==> config.mk <==
export PLATFORM = ihp-sg13g2
export DESIGN_NAME = serial_borrow_subtractor
export DESIGN_NICKNAME = d
export VERILOG_FILES = /design/src/rtl/serial_arith_pkg.sv /design/src/rtl/full_subtractor.sv /design/src/rtl/serial_borrow_subtractor.sv
export SDC_FILE = /design/constraint.sdc
export NUM_CORES = 1
export LEC_CHECK = 0
export BUFFER_PORTS_ARGS = -buffer_cell sg13g2_buf_2
export CAP_MARGIN = 20
export CORE_AREA = 20 20 83 86
export DETAILED_ROUTE_END_ITERATION = 12
export DIE_AREA = 0 0 103 106
export PLACE_DENSITY = 0.69
export SLEW_MARGIN = 40
export SYNTH_ARGS = -nofsm -noshare
export SYNTH_HDL_FRONTEND = slang
export SYNTH_HIERARCHICAL = 1
export SYNTH_SLANG_ARGS = --single-unit
==> constraint.sdc <==
create_clock -name clk -period 2.9 [get_ports clk]
set_clock_uncertainty 0.2 [all_clocks]
set_input_delay 0.29 -clock clk [delete_from_list [all_inputs] [get_ports clk]]
set_output_delay 0.29 -clock clk [all_outputs]
set_load 0.05 [all_outputs]
==> src/rtl/serial_arith_pkg.sv <==
// Shared definitions for the bit-serial arithmetic blocks: state encoding,
// default operand width and a constant-evaluable ceil(log2) helper.
package serial_arith_pkg;

  typedef enum logic {
    ST_IDLE = 1'b0,
    ST_RUN  = 1'b1
  } serial_state_t;

  localparam int SERIAL_WIDTH_DEF = 4;

  // Returns at least 1 so a counter declared from it is never zero-width.
  function automatic int clog2(input int value);
    int r;
    r = 0;
    while ((1 << r) < value) begin
      r = r + 1;
    end
    return (r < 1) ? 1 : r;
  endfunction

endpackage

==> src/rtl/full_subtractor.sv <==
// Single-bit full subtractor cell: d = a - b - bin, bout = borrow to next bit.
module full_subtractor (
  input  logic a,
  input  logic b,
  input  logic bin,
  output logic d,
  output logic bout
);

  assign d    = a ^ b ^ bin;
  assign bout = (~a & b) | (~a & bin) | (b & bin);

endmodule

==> src/rtl/serial_borrow_subtractor.sv <==
// Bit-serial subtractor, Dout = A - B - Bin, LSB first, one bit per clock.
// Optional signed-overflow flag output enabled by SERIAL_SUB_SIGNED_OVF_EN.
//
//   state   | meaning
//   --------+---------------------------------------------------------------
//   ST_IDLE | waiting for start; Dout/Bout hold the last completed result
//   ST_RUN  | one operand bit per edge through the full subtractor cell
module serial_borrow_subtractor
  import serial_arith_pkg::*;
#(
  parameter int WIDTH = SERIAL_WIDTH_DEF
) (
  input  logic             clk,
  input  logic             rst,
  input  logic             start,
  input  logic [WIDTH-1:0] A,
  input  logic [WIDTH-1:0] B,
  input  logic             Bin,
  output logic             busy,
  output logic             done,
  output logic [WIDTH-1:0] Dout,
  output logic             Bout
`ifdef SERIAL_SUB_SIGNED_OVF_EN
  ,
  output logic             ovf
`endif
);

  localparam int CNT_W = clog2(WIDTH);
  localparam logic [CNT_W-1:0] CNT_LAST = CNT_W'(WIDTH - 1);

  serial_state_t    state_q, state_d;
  logic [WIDTH-1:0] a_sh_q, a_sh_d;
  logic [WIDTH-1:0] b_sh_q, b_sh_d;
  logic             borrow_q, borrow_d;
  // Only WIDTH-1 bits are stored; the final bit comes straight from the cell.
  logic [WIDTH-2:0] res_q, res_d;
  logic [CNT_W-1:0] cnt_q, cnt_d;
  logic             busy_d, done_d;
  logic [WIDTH-1:0] dout_d;
  logic             bout_d;
  logic [WIDTH-1:0] res_full;
  logic             fs_d, fs_bout;

`ifdef SERIAL_SUB_SIGNED_OVF_EN
  logic a_sgn_q, a_sgn_d;
  logic b_sgn_q, b_sgn_d;
  logic ovf_d;
`endif

  full_subtractor u_fs (
    .a    (a_sh_q[0]),
    .b    (b_sh_q[0]),
    .bin  (borrow_q),
    .d    (fs_d),
    .bout (fs_bout)
  );

  assign res_full = {fs_d, res_q};

  always_comb begin
    state_d  = state_q;
    a_sh_d   = a_sh_q;
    b_sh_d   = b_sh_q;
    borrow_d = borrow_q;
    res_d    = res_q;
    cnt_d    = cnt_q;
    busy_d   = busy;
    done_d   = 1'b0;
    dout_d   = Dout;
    bout_d   = Bout;
`ifdef SERIAL_SUB_SIGNED_OVF_EN
    a_sgn_d  = a_sgn_q;
    b_sgn_d  = b_sgn_q;
    ovf_d    = ovf;
`endif
    unique case (state_q)
      ST_IDLE: begin
        if (start) begin
          a_sh_d   = A;
          b_sh_d   = B;
          borrow_d = Bin;
          res_d    = '0;
          cnt_d    = '0;
          busy_d   = 1'b1;
          state_d  = ST_RUN;
`ifdef SERIAL_SUB_SIGNED_OVF_EN
          a_sgn_d  = A[WIDTH-1];
          b_sgn_d  = B[WIDTH-1];
`endif
        end
      end
      ST_RUN: begin
        a_sh_d   = a_sh_q >> 1;
        b_sh_d   = b_sh_q >> 1;
        borrow_d = fs_bout;
        res_d    = res_full[WIDTH-1:1];
        cnt_d    = cnt_q + CNT_W'(1);
        if (cnt_q == CNT_LAST) begin
          cnt_d   = '0;
          dout_d  = res_full;
          bout_d  = fs_bout;
          done_d  = 1'b1;
          busy_d  = 1'b0;
          state_d = ST_IDLE;
`ifdef SERIAL_SUB_SIGNED_OVF_EN
          ovf_d   = (a_sgn_q != b_sgn_q) && (res_full[WIDTH-1] != a_sgn_q);
`endif
        end
      end
      default: state_d = ST_IDLE;
    endcase
  end

  always_ff @(posedge clk or posedge rst) begin
    if (rst) begin
      state_q  <= ST_IDLE;
      a_sh_q   <= '0;
      b_sh_q   <= '0;
      borrow_q <= 1'b0;
      res_q    <= '0;
      cnt_q    <= '0;
      busy     <= 1'b0;
      done     <= 1'b0;
      Dout     <= '0;
      Bout     <= 1'b0;
`ifdef SERIAL_SUB_SIGNED_OVF_EN
      a_sgn_q  <= 1'b0;
      b_sgn_q  <= 1'b0;
      ovf      <= 1'b0;
`endif
    end else begin
      state_q  <= state_d;
      a_sh_q   <= a_sh_d;
      b_sh_q   <= b_sh_d;
      borrow_q <= borrow_d;
      res_q    <= res_d;
      cnt_q    <= cnt_d;
      busy     <= busy_d;
      done     <= done_d;
      Dout     <= dout_d;
      Bout     <= bout_d;
`ifdef SERIAL_SUB_SIGNED_OVF_EN
      a_sgn_q  <= a_sgn_d;
      b_sgn_q  <= b_sgn_d;
      ovf      <= ovf_d;
`endif
    end
  end

endmodule

==> results of run 1 <==
==> tightest hold or removal path, delay by kind of cell <==
kind / cells / cell delay [ps]
AO/OA/AOI/OAI: 1 / 50
buffers and inverters: 1 / 60
AND/OR/NAND/NOR: 1 / 40
==> worst paths after layout <==
check | cells past startpoint | to | slack [ps] | from
max | 3 | a_sh_q[1] | 1700 | state_q
min | 3 | a_sh_q[3] | 70 | A[3]
max reg2reg | 3 | a_sh_q[1] | 1700 | state_q
min reg2reg | 2 | busy | 100 | busy
max in group asynchronous | 4 | cnt_q[0] | 1880 | rst
min in group asynchronous | 2 | res_q[1] | 170 | rst
==> kinds of logic (layout without fill, tap and decap cells) <==
| group | count (synthesis) | count (layout) | synth area share |
|---|---|---|---|
| compound gates | 7 | 7 | 0.0374 |
| xor+xnor | 3 | 3 | 0.0243 |
| buf+inv | 7 | 35 | 0.0445 |
| flops | 22 | 22 | 0.601 |
| mux | 21 | 21 | 0.214 |
| simple gates | 17 | 17 | 0.0789 |
==> through the flow <==
step / cell area, µm² / power [W]
final: 2010 / 0.00106
after floorplan: 1790 / 0.000900
after detailed placement: 1950 / 0.000973
after CTS: 2010 / 0.00107
after global routing: 2010 / 0.00111
after global placement: 1950 / 0.000966
==> placed cells by master (no fill, tap or decap), types with 3 or more instances in the layout <==
| cell | synthesis | routed |
|---|---|---|
| inv_1 | 2 | 4 |
| buf_2 | 0 | 23 |
| o21ai_1 | 3 | 3 |
| a21oi_1 | 3 | 3 |
| mux2_1 | 19 | 19 |
| buf_1 | 0 | 7 |
| nand2_1 | 5 | 5 |
| nand2b_1 | 7 | 7 |
| dfrbpq_1 | 22 | 22 |
==> Yosys cell counts <==
| master | instances |
|---|---|
| a21o_1 | 1 |
| a21oi_1 | 3 |
| buf_4 | 4 |
| dfrbpq_1 | 22 |
| inv_1 | 2 |
| inv_4 | 1 |
| mux2_1 | 19 |
| mux2_2 | 2 |
| nand2_1 | 5 |
| nand2b_1 | 7 |
| nand3_1 | 1 |
| nor2_1 | 2 |
| nor2b_1 | 2 |
| o21ai_1 | 3 |
| xnor2_1 | 2 |
| xor2_1 | 1 |
==> layer usage <==
| layer | part of all wire | vias up | GRT usage |
|---|---|---|---|
| Metal4 | 0 | 0 | 0 |
| Metal1 | - | 329 | - |
| Metal3 | 0.41 | 0 | 0.0533 |
| Metal2 | 0.59 | 264 | 0.0966 |
| Metal5 | 0 | - | 0 |
==> final cells by class <==
class	instances	share of cell area
clock buffers	5	0.0226
flip-flops and latches	22	0.537
clock inverters	2	0.00542
inverters	3	0.0108
multi-input cells	48	0.317
repair buffers	25	0.107
==> where the power goes <==
part | switching, W | total, W | internal [W]
sequential | 0.0000489 | 0.000632 | 0.000583
combinational | 0.000163 | 0.000327 | 0.000164
clock | 0.0000623 | 0.0000990 | 0.0000365
total | 0.000274 | 0.00106 | 0.000784
==> registers in the layout, summed over array words and instances (netlist names) <==
name,flops
Dout,4
a_sh_q,4
b_sh_q,4
res_q,3
cnt_q,2
Bout,1
borrow_q,1
busy,1
done,1
state_q,1
==> run metrics, run 1 <==
status complete, no violations; DRT Wirelength ~2600 µm; Yosys Warn Count 4; cts bufs inserted 5; Starting Density 0.475; Seq/Total Area, Yosys 0.601; final core occ 0.532; core area around 3800 µm²; CP top delay family buffers and inverters; hold crit path type primary input to register; post-synthesis instance total 77; H-tree depth 2; drt initial violations 33; Synth area leaders dfrbpq_1, mux2_1, nand2b_1; synthesis-stage register bit count 22; share of Yosys cell area claimed by the top area cell type 0.601; Max FO, Critical Path 8; Clk pin slew, worst setup/hold paths around 60 ps; setup TNS 0 ps; initial antenna violation count 0; Startpoint Class register; CTS resizes 0; Final setup viols 0; Layout fillers about 210; RD Place Congestion slightly below 0.5; Slowest-stage cell, CP dfrbpq_1; Max-Cap Viols 0; Final min period between 1000 and 1500 ps; layout cell share with drive strength beyond 1 0.248; FP Rows 16; most used cell, CP buf_1; CP Data Required Time about 2800 ps; WL/cell approximately 24 µm; Leak around 120 nW; Post-Syn Area between 1500 and 2000 µm²; die width just over 100 µm; Setup WS post-layout approximately 1700 ps; WL Metal3 around 1000 µm; postcts setup bufs 0; io pins 19; post-synth top area cell dfrbpq_1; worst path arrival time 1080 ps; Metal4 WL 0 µm; CTS tree done; ANT cells 0; Die Ht between 100 and 150 µm; Final period util 0.412; DP HPWL 1960 µm; DR pass1 iterations 4; vias in the first global route 671; DRT Metal2 WL between 1500 and 2000 µm; RSZ-0062 raised after global routing false; syn nets 89; IO buf count 18; power density over the cells 527 nW/µm²; nets around 120; Fmax achieved between 800 and 900 MHz; Worst-Margin Slew ~210 ps; critical path, cell by cell buf_1 > buf_1 > mux2_1; final hold slack 68.3 ps; antenna-violating nets left 0; Avg Cell Area, Syn approximately 23 µm²; CTS sink cnt 22; Hold Vio Cnt, Final 0; Clk Latency, worst-skew pair 190 ps; Via density between 5 and 6; maximum number of pins on one net before global-route repair 9; CP Class register to register; Total GRT Usage 0.0358; Max-slew headroom 0.917; Congestion Overflow GR 0; global-route wire length before repair ~4100 µm; Worst path max stage delay 250 ps; die area 10900 µm²; Netlist cell types 16; DRC 0; max-fanout violation count 0; CTS Buffer Depth 2; WP buf/inv 2; dpl ws approximately 1700 ps; Post-Layout Cell Count 105; area occupied by multi-input gates 637 µm²; Max Slew Vio Count 0; clock root buffer buf_2; area grow syn2layout 11.8%; register area 1080 µm²; VDD IR max ~3400 µV; DR vias around 590; hold buffer count at cts 0; Placed Cells 98; critical path endpoint category register; Taps Inserted 0
Power figures use the tool's default switching activity.
==> run 2: changes to the inputs <==
Clock period 2.9 ns to 1.15 ns, I/O delays scaled along.
==> run 2 against run 1 <==
Compared with the run above: sequential cell count unchanged; non-clock buffer count up 10; critical path type is now primary input to register; hold slack better by 32 ps; count of clock-buffer cells in the layout unchanged.
==> run metrics, run 2 (synthesis results as in run 1) <==
power density over the cells 1210 nW/µm² (was 527 nW/µm²); area occupied by multi-input gates 637 µm² (unchanged); HP Start busy (was A[3]); CTS tree done (unchanged); initial antenna violation count 0 (unchanged); Taps Inserted 0 (unchanged); Starting Density 0.475 (unchanged); Startpoint Class primary input (was register); VDD IR max 6340 µV (was 3440 µV); Hold Path End busy (was a_sh_q[3]); Max FO, Critical Path 8 (unchanged); H-tree depth 2 (unchanged); die area 10900 µm² (unchanged); register area 1080 µm² (unchanged); antenna-violating nets left 0 (unchanged); maximum number of pins on one net before global-route repair 9 (unchanged); layout cell share with drive strength beyond 1 0.252 (was 0.248); DR pass1 iterations 4 (unchanged); core area 3770 µm² (unchanged); Clk Latency, worst-skew pair 200 ps (was 190 ps); R2R setup slack 120 ps (was 1700 ps); die width 103 µm (unchanged); drt initial violations 21 (was 33); vias in the first global route 663 (was 671); FP Rows 16 (unchanged); CTS Buffer Depth 2 (unchanged); commonest cells after routing, fill and taps aside buf_2, dfrbpq_1, mux2_1 (unchanged); Congestion Overflow GR 0 (unchanged); DP HPWL 1860 µm (was 1960 µm); Placed Cells 98 (unchanged); Max Slew Vio Count 0 (unchanged); Worst-Margin Slew 242 ps (was 209 ps); IO buf count 18 (unchanged); clock root buffer buf_2 (unchanged); max-fanout violation count 0 (unchanged); CTS sink cnt 22 (unchanged); setup TNS 0 ps (unchanged); Die Ht 106 µm (unchanged); global-route wire length before repair 4120 µm (unchanged); ANT cells 0 (unchanged); part of the power in combinational logic 0.314 (was 0.309); NetSw 0.000692 W (was 0.000274 W); Top Registers Dout (4), a_sh_q (4), b_sh_q (4) (unchanged); worst flop-to-flop path startpoint state_q (unchanged); Hold Path Depth 2 (was 3); DRC 0 (unchanged); clock power share 0.094 (about the same); Final min period about 1100 ps; Max-slew headroom 0.903 (was 0.917); path depth of the worst reg2reg path 3 (unchanged); CP Class primary input to register (was register to register); hold crit path type register to register (was primary input to register); Hold Vio Cnt, Final 0 (unchanged); Final period util 0.950; postcts setup bufs 0 (unchanged); Via density 5.50 (was 5.65); Layout fillers 187 (was 209); area grow syn2layout 23.7% (was 11.8%); Post-Layout Cell Count 115 (was 105); Final setup viols 0 (unchanged); RSZ-0062 raised after global routing false (unchanged); critical path endpoint category register (unchanged); switching share of power 0.257 (was 0.259); Max-Cap Viols 0 (unchanged); cts bufs inserted 5 (unchanged); CP Data Required Time 1050 ps (was 2790 ps); Clk pin slew, worst setup/hold paths 70 ps (was 60 ps); status complete, no violations (unchanged); io pins 19 (unchanged); worst path arrival time 990 ps (was 1080 ps); WL/cell 22.7 µm (was 24.4 µm); nets 127 (was 117); Leak 115 nW (was 121 nW); Int Power 0.00200 W (was 0.000784 W); DR vias 632 (was 593); R2R Path End Dout[2] (was a_sh_q[1]); Flop pwr share 0.592 (was 0.597); DRT Wirelength 2610 µm (was 2560 µm); commonest non-fill, non-tap cell in the layout buf_2 (unchanged); Fmax achieved between 900 and 1000 MHz; Pwr Total 0.00270 W (was 0.00106 W); Total GRT Usage 0.0361 (was 0.0358); RD Place Congestion 0.488 (about the same)
[run 2: cell types whose count changed in the layout (fill, tap and decap cells not counted)]
cell	previous run	this run
buf_1	7	4
buf_8	0	3
dlygate4sd3_1	0	10
[run 2: power by group through the flow]
| stage | Sequential (W) | Combinational [W] | Clock (W) |
|---|---|---|---|
| after detailed placement | 0.00162 | 0.000833 | 0 |
| after floorplan | 0.00176 | 0.000506 | 0 |
| final | 0.00159 | 0.000847 | 0.000254 |
| after global routing | 0.00162 | 0.000918 | 0.000286 |
| after global placement | 0.00161 | 0.000832 | 0 |
| after CTS | 0.00160 | 0.000859 | 0.000259 |
[run 2: through the flow]
stage,setup slack [ps],area (µm²),util,hold WS [ps]
finish,57.4,2220,0.588,99.9
global placement,154,2000,0.530,90.5
floorplan,229,1790,-,21.6
detailed placement,136,2000,0.530,85.2
CTS,70.4,2200,0.584,2.29
global route,34.2,2220,0.588,109
[run 2: worst max-delay path by stage]
stage,start,to,cells past startpoint
after floorplan,cnt_q[0],Dout[0],3
after global placement,state_q,Dout[1],3
after detailed placement,state_q,Dout[1],3
after CTS,start,b_sh_q[2],5
after global routing,start,a_sh_q[1],5
final,start,a_sh_q[1],5
[run 2: what timing repair did]
| item | CTS | global route |
|---|---|---|
| resized for setup | 0 | 0 |
| endpoints found under the hold margin | 12 | 1 |
| hold buffers | 9 | 1 |
[run 2: worst max-delay path: stages]
cell	delay [ps]
dlygate4sd3_1	350
buf_2	130
buf_8	110
mux2_1	160
mux2_1	120
[run 2: area by class of cell]
type,count,share of cell area
clock inverter,2,0.00491
multi-input combinational,48,0.287
sequential,22,0.486
timing repair buffer,35,0.192
clock buffer,5,0.0204
inverter,3,0.00981
[run 2: per-layer routing]
layer	wire length (µm)	track usage	part of all wire
Metal2	1500	0.103	0.57
Metal3	1040	0.0500	0.40
Metal4	68	0	0.026
Metal5	0	0	0
==> run 3: changes to the inputs <==
Settings changed: CORE_AREA 20 20 83 86 to 18 18 81 84, DIE_AREA 0 0 103 106 to 0 0 99 102.
==> run 3 against run 2 <==
Compared with the run above: core utilization down 5.0 points; total power is essentially flat; critical path depth shrank 2; hold slack worse by 81 ps; non-clock buffer count is 1 lower.
==> run metrics, run 3 (synthesis results as in run 1) <==
status complete, no violations (unchanged); Max-slew headroom 0.905 (was 0.903); Final setup viols 0 (unchanged); Top Registers Dout (4), a_sh_q (4), b_sh_q (4) (unchanged); Final min period 1000 ps (was 1090 ps); Placed Cells 99 (was 98); die area 10100 µm² (was 10900 µm²); Starting Density 0.448 (was 0.475); DR vias 618 (was 632); vias in the first global route 687 (was 663); WL/cell 23.3 µm (was 22.7 µm); Slowest-stage cell, CP dfrbpq_1 (was dlygate4sd3_1); critical path endpoint category register (unchanged); NetSw 0.000697 W (was 0.000692 W); FP Rows 17 (was 16); R2R setup slack 150 ps (was 120 ps); Fmax achieved 995 MHz (was 915 MHz); Layout fillers 226 (was 187); part of the power in combinational logic 0.317 (was 0.314); worst path arrival time 890 ps (was 990 ps); worst flop-to-flop path startpoint cnt_q[0] (was state_q); Flop pwr share 0.591 (was 0.592); hold crit path type primary input to register (was register to register); CTS tree done (unchanged); clock power share 0.092 (was 0.094); Final period util 0.874 (was 0.950); commonest non-fill, non-tap cell in the layout buf_2 (unchanged); path depth of the worst reg2reg path 3 (unchanged); area grow syn2layout 20.1% (was 23.7%); Hold Vio Cnt, Final 0 (unchanged); initial antenna violation count 0 (unchanged); Int Power 0.00200 W (about the same); ANT cells 0 (unchanged); die width 99 µm (was 103 µm); global-route wire length before repair 4260 µm (was 4120 µm); DRT Wirelength 2660 µm (was 2610 µm); Hold Path End b_sh_q[1] (was busy); Worst path max stage delay 230 ps (was 350 ps); nets 126 (was 127); Worst-Margin Slew 237 ps (was 242 ps); Via density 5.42 (was 5.50); Worst Setup SP cnt_q[0] (was start); CP Class register to register (was primary input to register); IO buf count 18 (unchanged); CTS Buffer Depth 2 (unchanged); register area 1080 µm² (unchanged); Congestion Overflow GR 0 (unchanged); Max FO, Critical Path 6 (was 8); maximum number of pins on one net before global-route repair 9 (unchanged); Taps Inserted 0 (unchanged); antenna-violating nets left 0 (unchanged); drt initial violations 20 (was 21); HP Start B[1] (was busy); Total GRT Usage 0.0407 (was 0.0361); core area 4010 µm² (was 3770 µm²); final instance area 2160 µm² (was 2220 µm²); power density over the cells 1250 nW/µm² (was 1210 nW/µm²); Startpoint Class register (was primary input); setup TNS 0 ps (unchanged); Die Ht 102 µm (was 106 µm); VDD IR max 3710 µV (was 6340 µV); max-fanout violation count 0 (unchanged); Clk pin slew, worst setup/hold paths 70 ps (about the same); DR pass1 iterations 4 (unchanged); clock root buffer buf_2 (unchanged); layout cell share with drive strength beyond 1 0.254 (was 0.252); RSZ-0062 raised after global routing false (unchanged); final core occ 0.538 (was 0.588); critical path, cell by cell nand3_1 > inv_4 > mux2_1 (was dlygate4sd3_1 > buf_2 > buf_8 > mux2_1 > mux2_1); Max Slew Vio Count 0 (unchanged); CP Data Required Time 1030 ps (was 1050 ps); DRC 0 (unchanged); area occupied by multi-input gates 637 µm² (unchanged); Clk Latency, worst-skew pair 200 ps (about the same); cts bufs inserted 5 (unchanged); Leak 128 nW (was 115 nW); placed inst area 1970 µm² (was 2000 µm²); Post-Layout Cell Count 114 (was 115); Max-Cap Viols 0 (unchanged); RD Place Congestion 0.451 (was 0.488); commonest cells after routing, fill and taps aside buf_2, dfrbpq_1, mux2_1 (unchanged); Setup WS post-layout 145 ps (was 57.4 ps); dpl ws 155 ps (was 136 ps); R2R Path End Dout[1] (was Dout[2]); DP HPWL 1940 µm (was 1860 µm); io pins 19 (unchanged); H-tree depth 2 (unchanged); CTS sink cnt 22 (unchanged); switching share of power 0.259 (was 0.257); Hold Path Depth 3 (was 2)
==> run 3: cell types whose count changed in the layout (fill, tap and decap cells not counted) <==
cell           change
buf_8              -3
buf_2              +2
dlygate4sd3_1      -2
buf_1              +1
buf_4              +1
==> run 3: cell type report <==
type,instances,share of cell area
repair buffers,34,0.168
multi-input cells,48,0.295
clock buffers,5,0.0210
inverters,3,0.0101
clock inverters,2,0.00505
flip-flops and latches,22,0.500
==> run 3: repair_timing <==
| action | in CTS | in global routing |
|---|---|---|
| endpoints found under the hold margin | 8 | 0 |
| gates resized for setup | 0 | 0 |
| setup buffers | 0 | 0 |
| hold buffers | 8 | 0 |
==> run 3: power groups by stage <==
stage          sequential (W)  clock, W  combinational [W]
2_1_floorplan         0.00176         0           0.000506
5_1_grt               0.00162  0.000289           0.000917
3_5_place_dp          0.00162         0           0.000843
3_3_place_gp          0.00160         0           0.000831
4_1_cts               0.00159  0.000258           0.000867
6_report              0.00159  0.000248           0.000855
==> run 3: metrics by stage <==
stage               hold slack (ps)  power (W)
floorplan                      21.6    0.00227
global placement               88.8    0.00244
detailed placement             89.5    0.00246
CTS                            12.0    0.00272
global route                   5.45    0.00282
finish                         19.3    0.00269
==> run 3: layer usage <==
layer   wire length (µm)  vias to the layer above  global-route usage
Metal1                 -                      348                   -
Metal2              1690                      266               0.114
Metal3               958                        4              0.0546
Metal4                10                        0                   0
Metal5                 0                        -                   0
==> run 3: worst max-delay path by stage <==
stage               endpoint  depth (start not counted)
floorplan            Dout[0]                          3
detailed placement   Dout[1]                          3
CTS                  Dout[1]                          3
finish               Dout[1]                          3
global route         Dout[0]                          3
global placement     Dout[0]                          3
==> run 3: worst max-delay path: cells and delay by family, from the launching register on <==
kind	cells	cell delay, ps
buffers and inverters	1	80
DFF	1	230
muxes	1	160
and+or+nand+nor	1	210
